## src/rtl/vote_pkg.sv

```systemverilog
// Shared constants and helpers for the vote detector pipeline.
package vote_pkg;

  localparam logic VOTE_MINORITY = 1'b0;
  localparam logic VOTE_MAJORITY = 1'b1;

  // Width needed to hold a count of 0..n.
  function automatic int unsigned cnt_w(input int unsigned n);
    return $clog2(n + 1);
  endfunction

endpackage

```

## src/rtl/vote_popcount.sv

```systemverilog
// Combinational population count of an N_IN-bit vector.
module vote_popcount
  import vote_pkg::*;
#(
  parameter  int unsigned N_IN = 3,
  localparam int unsigned CW   = cnt_w(N_IN)
) (
  input  logic [N_IN-1:0] in_bits,
  output logic [CW-1:0]   count
);

  always_comb begin
    count = '0;
    for (int i = 0; i < int'(N_IN); i++) begin
      count = count + CW'(in_bits[i]);
    end
  end

endmodule

```

## src/rtl/vote_detect_pipe.sv

```systemverilog
// Two-stage minority/majority/tie detector with valid/ready handshakes and a debounce filter.
// Optional flagged-result statistics counter enabled by defining VOTE_STATS_EN.
module vote_detect_pipe
  import vote_pkg::*;
#(
  parameter  int unsigned N_IN    = 3,
  parameter  int unsigned PERSIST = 1,
  parameter  int unsigned CNT_W   = 16,
  localparam int unsigned CW      = cnt_w(N_IN)
) (
  input  logic            clk,
  input  logic            rst,
  input  logic            in_valid,
  output logic            in_ready,
  input  logic [N_IN-1:0] in_bits,
  input  logic            mode,
  output logic            out_valid,
  input  logic            out_ready,
  output logic            out_flag,
  output logic            out_tie,
  output logic [CW-1:0]   out_count,
`ifdef VOTE_STATS_EN
  input  logic            stat_clr,
  output logic [CNT_W-1:0] stat_flag_cnt,
`endif
  output logic            filt_flag
);

  localparam int unsigned WW = CW + 1;
  localparam int unsigned PW = 8;

  logic          s1_valid_q, s1_valid_d;
  logic [CW-1:0] s1_cnt_q, s1_cnt_d;
  logic          s1_mode_q, s1_mode_d;
  logic          out_valid_q, out_valid_d;
  logic          out_flag_q, out_flag_d;
  logic          out_tie_q, out_tie_d;
  logic [CW-1:0] out_count_q, out_count_d;
  logic          filt_q, filt_d;
  logic [PW-1:0] pcnt_q, pcnt_d;

  logic [CW-1:0] pop_cnt;
  logic          s1_load, s2_load, accept, out_hs;
  logic [WW-1:0] ones_x2, n_w;
  logic          is_min, is_maj, is_tie;

  vote_popcount #(
    .N_IN(N_IN)
  ) u_popcount (
    .in_bits(in_bits),
    .count  (pop_cnt)
  );

  // Bubble-collapsing control: a stage loads when empty or when its successor moves on.
  assign s2_load  = !out_valid_q || out_ready;
  assign s1_load  = !s1_valid_q || s2_load;
  assign in_ready = s1_load;
  assign accept   = in_valid && s1_load;
  assign out_hs   = out_valid_q && out_ready;

  assign ones_x2 = {s1_cnt_q, 1'b0};
  assign n_w     = WW'(N_IN);
  assign is_min  = ones_x2 < n_w;
  assign is_maj  = ones_x2 > n_w;
  assign is_tie  = ones_x2 == n_w;

  always_comb begin
    s1_valid_d = s1_valid_q;
    s1_cnt_d   = s1_cnt_q;
    s1_mode_d  = s1_mode_q;
    if (s1_load) begin
      s1_valid_d = accept;
      if (accept) begin
        s1_cnt_d  = pop_cnt;
        s1_mode_d = mode;
      end
    end
  end

  always_comb begin
    out_valid_d = out_valid_q;
    out_flag_d  = out_flag_q;
    out_tie_d   = out_tie_q;
    out_count_d = out_count_q;
    if (s2_load) begin
      out_valid_d = s1_valid_q;
      if (s1_valid_q) begin
        out_count_d = s1_cnt_q;
        out_tie_d   = is_tie;
        unique case (s1_mode_q)
          VOTE_MINORITY: out_flag_d = is_min;
          VOTE_MAJORITY: out_flag_d = is_maj;
        endcase
      end
    end
  end

  // Debounce: count consecutive disagreeing handshakes, flip once PERSIST is reached.
  always_comb begin
    filt_d = filt_q;
    pcnt_d = pcnt_q;
    if (out_hs) begin
      if (out_flag_q == filt_q) begin
        pcnt_d = '0;
      end else if (32'(pcnt_q) + 32'd1 >= PERSIST) begin
        filt_d = out_flag_q;
        pcnt_d = '0;
      end else begin
        pcnt_d = pcnt_q + PW'(1);
      end
    end
  end

  always_ff @(posedge clk or posedge rst) begin
    if (rst) begin
      s1_valid_q  <= 1'b0;
      s1_cnt_q    <= '0;
      s1_mode_q   <= 1'b0;
      out_valid_q <= 1'b0;
      out_flag_q  <= 1'b0;
      out_tie_q   <= 1'b0;
      out_count_q <= '0;
      filt_q      <= 1'b0;
      pcnt_q      <= '0;
    end else begin
      s1_valid_q  <= s1_valid_d;
      s1_cnt_q    <= s1_cnt_d;
      s1_mode_q   <= s1_mode_d;
      out_valid_q <= out_valid_d;
      out_flag_q  <= out_flag_d;
      out_tie_q   <= out_tie_d;
      out_count_q <= out_count_d;
      filt_q      <= filt_d;
      pcnt_q      <= pcnt_d;
    end
  end

  assign out_valid = out_valid_q;
  assign out_flag  = out_flag_q;
  assign out_tie   = out_tie_q;
  assign out_count = out_count_q;
  assign filt_flag = filt_q;

`ifdef VOTE_STATS_EN
  logic [CNT_W-1:0] stat_q, stat_d;

  // Clear has priority over a same-cycle increment; the count saturates at all-ones.
  always_comb begin
    stat_d = stat_q;
    if (stat_clr) begin
      stat_d = '0;
    end else if (out_hs && out_flag_q && !(&stat_q)) begin
      stat_d = stat_q + CNT_W'(1);
    end
  end

  always_ff @(posedge clk or posedge rst) begin
    if (rst) begin
      stat_q <= '0;
    end else begin
      stat_q <= stat_d;
    end
  end

  assign stat_flag_cnt = stat_q;
`else
  logic unused_cnt_w;
  assign unused_cnt_w = ^CNT_W;
`endif

endmodule
```

## config.mk

```make
export PLATFORM = ihp-sg13g2
export DESIGN_NAME = vote_detect_pipe
export DESIGN_NICKNAME = d
export VERILOG_FILES = /design/src/rtl/vote_pkg.sv /design/src/rtl/vote_popcount.sv /design/src/rtl/vote_detect_pipe.sv
export SDC_FILE = /design/constraint.sdc
export NUM_CORES = 1
export LEC_CHECK = 0
export BUFFER_PORTS_ARGS = -buffer_cell sg13g2_buf_4
export CAP_MARGIN = 20
export CORE_AREA = 20 20 83 86
export CTS_BUF_LIST = sg13g2_buf_8
export CTS_CLUSTER_SIZE = 8
export DETAILED_ROUTE_END_ITERATION = 12
export DIE_AREA = 0 0 103 106
export PLACE_DENSITY = 0.43
export REMOVE_ABC_BUFFERS = 1
export SYNTH_ARGS = -nofsm -noshare
export SYNTH_HDL_FRONTEND = slang
export SYNTH_HIERARCHICAL = 1
export SYNTH_SLANG_ARGS = --single-unit
```

## constraint.sdc

```tcl
create_clock -name clk -period 0.8 [get_ports clk]
set_input_delay 0.2 -clock clk [delete_from_list [all_inputs] [get_ports clk]]
set_output_delay 0.2 -clock clk [all_outputs]
set_load 0.01 [all_outputs]
```

==> impl_results.md, run 1 <==
* Crit path DAT at 0.76 ns
* Simple-gate portion of the synthesized area at 11.1%
* Pin count of the biggest net entering global routing at 9
* First-pass GRT wire length at 1.97 mm
* Io pins at 15
* Synth warnings at 4
* Dpl hpwl at 999 um
* DR DRC count at 0
* Rows at 16
* Layout cell share with drive strength beyond 1 at slightly below 40%
* Mapped Cells at 32
* Post-Syn Area at around 700 sq um
* Compound-Gate Fraction of Synth Area at 1.26%
* Startpoint types: flop
* Gr usage total at 1.91%
* TritonCTS clock tree: done
* Number of routed nets with antenna violations at 0
* Power Total at 1.45 mW
* Max FO, Critical Path at 4
* Crit path kind: reg -> reg
* Slew headroom at between 90% and 100%
* Mux share of post-synthesis cell area at 17.6%
* Metal3 WL at between 600 and 700 um
* Hold crit path type: in -> reg
* Dpl ws at -0.0152 ns
* First drt pass iteration count at 2
* Nets at 60
* Register area share after synthesis at 61.2%
* Highest metal used: Metal4
* GPL Wtd Cong at 0.515
* Yosys reg bits at 9
* Latest clock arrival within the worst-skew pair at 0.12 ns
* Clk slew on worst S/H paths at roughly 0.020 ns
* Synth top area share at about three fifths
* Outcome: finished clean
* Via count at 263
* Max Slew Vio Count at 0
* Setup tns final at 0 ns
* Clock root cell: buf_8
* Leakage at approximately 180 nW
* Drt wl/cell at 24.3 um
* Final Hold Viols at 0
* Starting Density at a little under a fifth
* WL Metal4 at about 4 um
* CTS Hold Bufs at 0
* Routed Metal2 length at about 540 um
* Slew @ Worst Pin at approximately 0.14 ns
* Critical Path RT at 0.81 ns
* RSZ-0062 raised after global routing: no
* Max Cap Viol at 0
* Initial antenna violation count at 0
* Fillers at approximately 260
* CTS H-tree depth at 1
* Tapcells at 0
* Clock Path Buffers at 2
* Power per cell area at between 1000 and 1500 nW/um^2
* Tmin final at 0.752 ns
* Synth unique cells at 12
* Synth top area cells: dfrbpq_1 (61%), mux2_1 (18%), xnor2_1 (6.0%)
* Final period util at 94.0%
* Total Wirelength at 1.24 mm
* Area leader, netlist: dfrbpq_1
* Final setup fails at 0
* Initial DRC count at 4
* CP Capture Type: flop
* Total CTS buffers at 3
* IO Port Bufs at 13
* Fmax at between 1000 and 1500 MHz
* PnR worst setup slack at approximately 0.048 ns
* Antenna fix cells at 0
* Clk_skew at roughly 0.00095 ns
* XOR/XNOR Fraction of Synth Area at 6.05%
* Worst vdd ir at 8030 uV
* Area grow syn2layout at 39.5%
* Avg Cell Area, Syn at 22.5 sq um
* Total gr overflow at 0
* Core box area at 3770 sq um
* Clock sinks at 9
* Vias/cell at 5.16
* Number of global-route vias before repair at 308
* Max-fanout violation count at 0
* Largest family of logic cells by synthesized area: multiplexers
* Die Area at around 11000 sq um
* DIE HEIGHT at 106 um
* Die extent in x at 103 um
through the flow:
| stage | util, % | cells | cell area [sq um] | hold slack [ns] |
|---|---|---|---|---|
| floorplan | - | 31 | 713 | 0.273 |
| global placement | 24.1 | 45 | 911 | 0.284 |
| detailed placement | 24.1 | 45 | 911 | 0.296 |
| CTS | 26.5 | 51 | 1000 | 0.236 |
| global route | 26.6 | 51 | 1010 | 0.248 |
| finish | 26.6 | 51 | 1010 | 0.244 |
synthesized netlist by cell type, drive strengths merged:
master	count
dfrbpq	9
mux2	7
nand2	3
nand2b	3
xnor2	3
nor2	2
a21oi	1
buf	1
inv	1
nand3b	1
tielo	1
area by class of cell:
type                    instances  area (sq um)  share of cell area (%)
tie cells                       1          7.26                   0.722
flip-flops and latches          9           443                    44.0
multi-input cells              20           259                    25.8
clock buffers                   3          70.8                    7.04
inverters                       1          5.44                   0.542
clock inverters                 1          5.44                   0.542
repair buffers                 16           214                    21.3
worst max-delay path: stages (launching register included):
cell and delay (ns):
dfrbpq_2 0.20, nand3b_1 0.12, buf_2 0.11, nand2_2 0.05, mux2_1 0.16
cells by family after synthesis:
group           Yosys count
buf+inv                   2
compound gates            1
other cells               1
simple gates              9
flops                     9
xor+xnor                  3
mux                       7
flip-flops by register name, indices dropped and copies added, names as in the netlist:
signal      count
filt_flag       1
s1_mode_q       1
out_count       2
s1_cnt_q        2
out_flag        1
out_valid       1
s1_valid_q      1
what timing repair did:
item | in CTS | in global routing
setup buffers | 2 | 0
resized for setup | 0 | 2
pin swaps | 1 | 1
endpoints found under the setup margin | 1 | 4
metal layers:
layer / track usage, % / vias to the layer above
Metal1: - / 150
Metal2: 4.23 / 111
Metal3: 3.49 / 2
Metal4: 0 / 0
Metal5: 0 / -
report_power, final:
group / internal, mW / switching (mW)
clock: 0.279 / 0.123
sequential: 0.750 / 0.0451
combinational: 0.171 / 0.0789
placed cells by master (no fill, tap or decap), types with 2 or more instances in the layout:
cell type and count:
buf_4 13, dfrbpq_1 8, mux2_1 7, xnor2_1 3, nand2b_1 3, buf_8 3
nand2_1 2, inv_1 2, buf_2 2, nor2_1 2
path summary, 6_finish.rpt:
check	startpoint	end	slack (ns)	cells after the start
min in group asynchronous	rst	out_count[0]	0.29	2
max in group asynchronous	rst	s1_cnt_q[0]	0.32	3
max reg2reg	out_valid	s1_cnt_q[0]	0.05	4
min	in_valid	s1_valid_q	0.24	2
min reg2reg	s1_valid_q	out_valid	0.29	1
max	out_valid	s1_cnt_q[0]	0.05	4
No activity file was read; power rests on OpenSTA's default activity.
==> run 2: changes to the inputs <==
--- a/config.mk
+++ b/config.mk
@@ -12,7 +12,7 @@
 export CTS_CLUSTER_SIZE = 8
 export DETAILED_ROUTE_END_ITERATION = 12
 export DIE_AREA = 0 0 103 106
-export PLACE_DENSITY = 0.43
+export PLACE_DENSITY = 0.42
 export REMOVE_ABC_BUFFERS = 1
 export SYNTH_ARGS = -nofsm -noshare
 export SYNTH_HDL_FRONTEND = slang
==> constraint.sdc (replaced) <==
create_clock -name clk -period 0.9 [get_ports clk]
set_input_delay 0.225 -clock clk [delete_from_list [all_inputs] [get_ports clk]]
set_output_delay 0.225 -clock clk [all_outputs]
set_load 0.01 [all_outputs]
==> run 2 against run 1 <==
  * Flip-flop and latch count is the same
  * Combinational power shrank 12%
  * First-iteration DRC count grew to 2.8 times the previous value
  * Setup slack gained 0.075 ns
  * Register-to-register slack gained 0.09 ns
  * Sequential share of layout area grew 0.22 points
  * Final area shrank 0.90%
  * Die area is the same
  * Critical endpoint is now in_ready
  * Sequential power shrank 11%
  * Via count shrank 7.6%
  * Clock skew is essentially flat
  * Count of clock-buffer cells in the layout is the same
==> impl_results.md, run 2 (same netlist as run 1, synthesis figures left out) <==
* Latest clock arrival within the worst-skew pair at 0.12 ns
* Slew headroom at approximately 95%
* GPL Wtd Cong at roughly 0.5
* Tapcells at 0
* Critical Path Max Stage Delay at 0.20 ns
* Max FO, Critical Path at 4
* First-pass GRT wire length at 1.92 mm
* Area grow syn2layout at 38.3%
* Io pins at 15
* Max-fanout violation count at 0
* Initial DRC count at 11
* Clock sinks at 9
* Reg2reg setup slack at around 0.14 ns
* Die Area at between 10000 and 15000 sq um
* Crit path DAT at 0.55 ns
* Startpoint types: flop
* Worst r2r src: out_valid
* TritonCTS clock tree: done
* Max Slew Vio Count at 0
* RSZ-0062 raised after global routing: no
* Layout cell share with drive strength beyond 1 at 38.0%
* CP Capture Type: primary output
* CTS H-tree depth at 1
* Hold endpoint: s1_valid_q
* Design Area, Final at 996 sq um
* Family with the most delay on the worst path: flip-flops
* Tmin final at 0.777 ns
* Rows at 16
* Final period util at ~86%
* Most common cell after layout, fill and taps aside: buf_4
* Total CTS buffers at 3
* Clk slew on worst S/H paths at 0.02 ns
* Clock Path Buffers at 2
* Crit path kind: reg -> out
* Number of routed nets with antenna violations at 0
* Leakage at around 180 nW
* Total Wirelength at roughly 1.2 mm
* IO Port Bufs at 13
* First drt pass iteration count at 2
* Hold path startpoint: in_valid
* Pin count of the biggest net entering global routing at 6
* Power Total at 1.27 mW
* Fmax at 1290 MHz
* Clk_skew at 0.000875 ns
* Power per cell area at 1280 nW/um^2
* Outcome: finished clean
* Core box area at 3770 sq um
* Most frequent cells in the layout: buf_4 (13), dfrbpq_1 (9), mux2_1 (7)
* Area of the multi-input gates at about 260 sq um
* Worst Reg-to-Reg Cells at 4
* Antenna fix cells at 0
* Worst vdd ir at roughly 3800 uV
* Crit-path slowest cell: dfrbpq_1
* Dpl ws at around 0.062 ns
* Post-DP Area at ~900 sq um
* Final Hold Viols at 0
* Reg2Reg Capture Point: s1_cnt_q[1]
* Hold crit path type: in -> reg
* Max Cap Viol at 0
* Initial antenna violation count at 0
* Starting Density at 19.1%
* Number of global-route vias before repair at 299
* Dpl hpwl at 994 um
* Die extent in x at 103 um
* DR DRC count at 0
* Final setup fails at 0
* Buf+Inv Stages, Crit Path at 1
* Total gr overflow at 0
* Slew @ Worst Pin at about 0.13 ns
* Critical Path RT at about 0.67 ns
* Setup tns final at 0 ns
* Drt wl/cell at 23.2 um
* Fillers at 258
* Via count at ~240
* DIE HEIGHT at 106 um
* WHS Path Cells at 2
* Nets at 59
* Stages on the worst setup path at 2
* PnR worst setup slack at 0.123 ns
* Vias/cell at 4.86
* Cells along the critical path: nand3b_1 -> buf_4
* Reg area at 441 sq um
* CTS resizes at 0
* Clock root cell: buf_8
* Gr usage total at 1.81%
==> run 2: report_power, final <==
part	internal [mW]	switching, mW	total, mW
logic	0.151	0.0681	0.219
registers	0.666	0.0394	0.705
clock network	0.248	0.101	0.350
total	1.06	0.209	1.27
==> run 2: per-stage QoR <==
stage / instances / hold slack [ns] / util (%)
global placement: 45 / 0.288 / 24.1
floorplan: 31 / 0.273 / -
global route: 50 / 0.273 / 26.4
finish: 50 / 0.266 / 26.4
detailed placement: 45 / 0.296 / 24.1
CTS: 49 / 0.263 / 26.2
==> run 2: final cells by class <==
class                   instances  share of cell area (%)
inverters                       1                   0.546
flip-flops and latches          9                    44.3
tie cells                       1                   0.729
clock buffers                   3                    7.10
multi-input cells              20                    26.0
clock inverters                 1                   0.546
repair buffers                 15                    20.8
==> run 2: worst max-delay path by stage <==
| stage | slack (ns) | startpoint | end |
|---|---|---|---|
| 2_1_floorplan | 0.12 | out_ready | s1_cnt_q[1] |
| 3_3_place_gp | 0.07 | out_ready | s1_cnt_q[0] |
| 3_5_place_dp | 0.06 | out_ready | s1_cnt_q[1] |
| 4_1_cts | 0.03 | out_valid | in_ready |
| 5_1_grt | 0.06 | out_valid | in_ready |
| 6_report | 0.12 | out_valid | in_ready |
==> run 2: metal layers <==
| layer | vias up | global-route usage [%] | routed length [um] |
|---|---|---|---|
| Metal1 | 147 | - | - |
| Metal3 | 0 | 3.59 | 609 |
| Metal4 | 0 | 0 | 0 |
| Metal2 | 96 | 3.63 | 549 |
| Metal5 | - | 0 | 0 |
==> run 2: what timing repair did <==
item,4_1_cts,5_1_grt
setup buffers,0,1
hold buffers,0,0
setup endpoints to repair,0,1
==> run 3: changes to the inputs <==
--- a/config.mk
+++ b/config.mk
@@ -7,12 +7,14 @@
 export LEC_CHECK = 0
 export BUFFER_PORTS_ARGS = -buffer_cell sg13g2_buf_4
 export CAP_MARGIN = 20
+export CELL_PAD_IN_SITES_DETAIL_PLACEMENT = 2
+export CELL_PAD_IN_SITES_GLOBAL_PLACEMENT = 2
 export CORE_AREA = 20 20 83 86
 export CTS_BUF_LIST = sg13g2_buf_8
 export CTS_CLUSTER_SIZE = 8
 export DETAILED_ROUTE_END_ITERATION = 12
 export DIE_AREA = 0 0 103 106
-export PLACE_DENSITY = 0.42
+export PLACE_DENSITY = 0.55
 export REMOVE_ABC_BUFFERS = 1
 export SYNTH_ARGS = -nofsm -noshare
 export SYNTH_HDL_FRONTEND = slang
==> run 3 against run 2 <==
  * Hold slack is essentially flat
  * Final area grew 0.55%
  * Sequential power is essentially flat
  * Utilization grew 0.14 points
  * Non-clock buffer count grew 1
  * Setup slack gained 0.0022 ns
==> impl_results.md, run 3 (same netlist as run 1, synthesis figures left out) <==
* Rows at 16
* Crit-path slowest cell: dfrbpq_1
* Die extent in x at 103 um
* Number of routed nets with antenna violations at 0
* CTS H-tree depth at 1
* Crit path DAT at between 0.5 and 0.6 ns
* Internal power at 1.07 mW
* Final period util at a little under nine tenths
* Hold crit path type: in -> reg
* Slew @ Worst Pin at 0.125 ns
* Leakage at 179 nW
* Clock Path Buffers at 2
* Layout cell share with drive strength beyond 1 at 35.3%
* Initial antenna violation count at 0
* Max FO, Critical Path at 4
* Max Cap Viol at 0
* Total gr overflow at 0
* First-pass GRT wire length at 1.92 mm
* Outcome: finished clean
* Nets at 60
* DIE HEIGHT at 106 um
* Most common cell after layout, fill and taps aside: buf_4
* Worst vdd ir at 4680 uV
* Final setup fails at 0
* Antenna fix cells at 0
* Most frequent cells in the layout: buf_4 (13), dfrbpq_1 (9), mux2_1 (7)
* RSZ-0062 raised after global routing: no
* Cells along the critical path: nand3b_1 -> buf_4
* Seq pwr share at 55.3%
* Setup tns final at 0 ns
* Gr usage total at 1.79%
* Clock Power Share at a little over a quarter
* Busiest layer in global routing: Metal3
* Fmax at 1290 MHz
* Io pins at 15
* GPL Wtd Cong at 0.504
* Clk_skew at 0.000949 ns
* Final Hold Viols at 0
* Clock sinks at 9
* Latest clock arrival within the worst-skew pair at 0.12 ns
* Critical Path RT at between 0.6 and 0.7 ns
* Pin count of the biggest net entering global routing at 6
* First drt pass iteration count at 2
* Die Area at 10900 sq um
* Max Slew Vio Count at 0
* Metal2 Use GR at 3.49%
* CTS Hold Bufs at 0
* Switching part of the total at 16.5%
* Critical Path Max Stage Delay at 0.21 ns
* Area grow syn2layout at 39.0%
* CP Capture Type: primary output
* Initial DRC count at 8
* Fillers at about 270
* TritonCTS clock tree: done
* Vias/cell at 4.80
* Starting Density at 19.1%
* Core Util, Final at 26.5%
* Design Area, Final at 1000 sq um
* Power per cell area at 1270 nW/um^2
* Slew headroom at 95.0%
* Crit path kind: reg -> out
* Startpoint types: flop
* Logic gate share of total power at 17.3%
* Grt Metal4 use at 0%
* Number of global-route vias before repair at approximately 280
* Total CTS buffers at 3
* IO Port Bufs at 13
* Clk slew on worst S/H paths at about 0.020 ns
* Clock root cell: buf_8
* Drt wl/cell at 23.4 um
* Tapcells at 0
* Metal3 Use GR at 3.62%
* Tmin final at 0.775 ns
* Total Wirelength at around 1.2 mm
* NetSw at between 0.2 and 0.25 mW
* Max-fanout violation count at 0
* Via count at 245
* Dpl hpwl at 1.03 mm
* DR DRC count at 0
* Post-DP Area at 911 sq um
* Core box area at around 3800 sq um
==> run 3: cell types whose count changed in the layout (fill, tap and decap cells not counted), sizes merged <==
cell,previous run,this run
buf,18,19
==> run 3: final timing paths <==
| check | cells past startpoint | to | startpoint | slack, ns |
|---|---|---|---|---|
| worst min register to register | 1 | out_valid | s1_valid_q | 0.29 |
| max in group asynchronous | 3 | filt_flag | rst | 0.35 |
| min in group asynchronous | 2 | s1_valid_q | rst | 0.39 |
| worst max-delay path | 2 | in_ready | out_valid | 0.13 |
| worst max register to register | 4 | s1_cnt_q[1] | out_valid | 0.14 |
| worst min-delay path | 2 | s1_valid_q | in_valid | 0.27 |
==> run 3: routing by layer <==
layer / wire, um / up-vias
Metal1: - / 147
Metal2: 521 / 98
Metal3: 674 / 0
Metal4: 0 / 0
Metal5: 0 / -
==> run 3: power by group through the flow <==
stage / Combinational (mW) / Sequential (mW) / Clock (mW)
2_1_floorplan: 0.0863 / 0.714 / 0
3_3_place_gp: 0.224 / 0.716 / 0
3_5_place_dp: 0.224 / 0.714 / 0
4_1_cts: 0.225 / 0.713 / 0.358
5_1_grt: 0.241 / 0.722 / 0.374
6_report: 0.220 / 0.706 / 0.350
==> run 3: layout make-up <==
type	count	area (sq um)	share of cell area, %
sequential	9	441	44.0
clock inverter	1	5.44	0.543
clock buffer	3	70.8	7.07
tie	1	7.26	0.725
inverter	1	5.44	0.543
multi-input combinational	20	259	25.9
timing repair buffer	16	212	21.2
==> run 3: worst max-delay path, delay by kind of cell, from the launching register on <==
kind	cells	cell delay, ns
flops	1	0.21
simple gates	1	0.12
buf+inv	1	0.10
==> run 3: what timing repair did <==
| item | CTS | global route |
|---|---|---|
| endpoints found under the setup margin | 0 | 1 |
| gates resized for setup | 0 | 0 |
| setup buffers | 0 | 2 |
==> run 3: through the flow <==
| step | power (mW) | std cells | worst slack, ns | hold WS [ns] |
|---|---|---|---|---|
| 5_1_grt | 1.34 | 51 | 0.0610 | 0.264 |
| 2_1_floorplan | 0.801 | 31 | 0.120 | 0.273 |
| 6_report | 1.28 | 51 | 0.125 | 0.265 |
| 3_5_place_dp | 0.938 | 45 | 0.0535 | 0.284 |
| 4_1_cts | 1.30 | 49 | 0.0278 | 0.265 |
| 3_3_place_gp | 0.940 | 45 | 0.0674 | 0.288 |
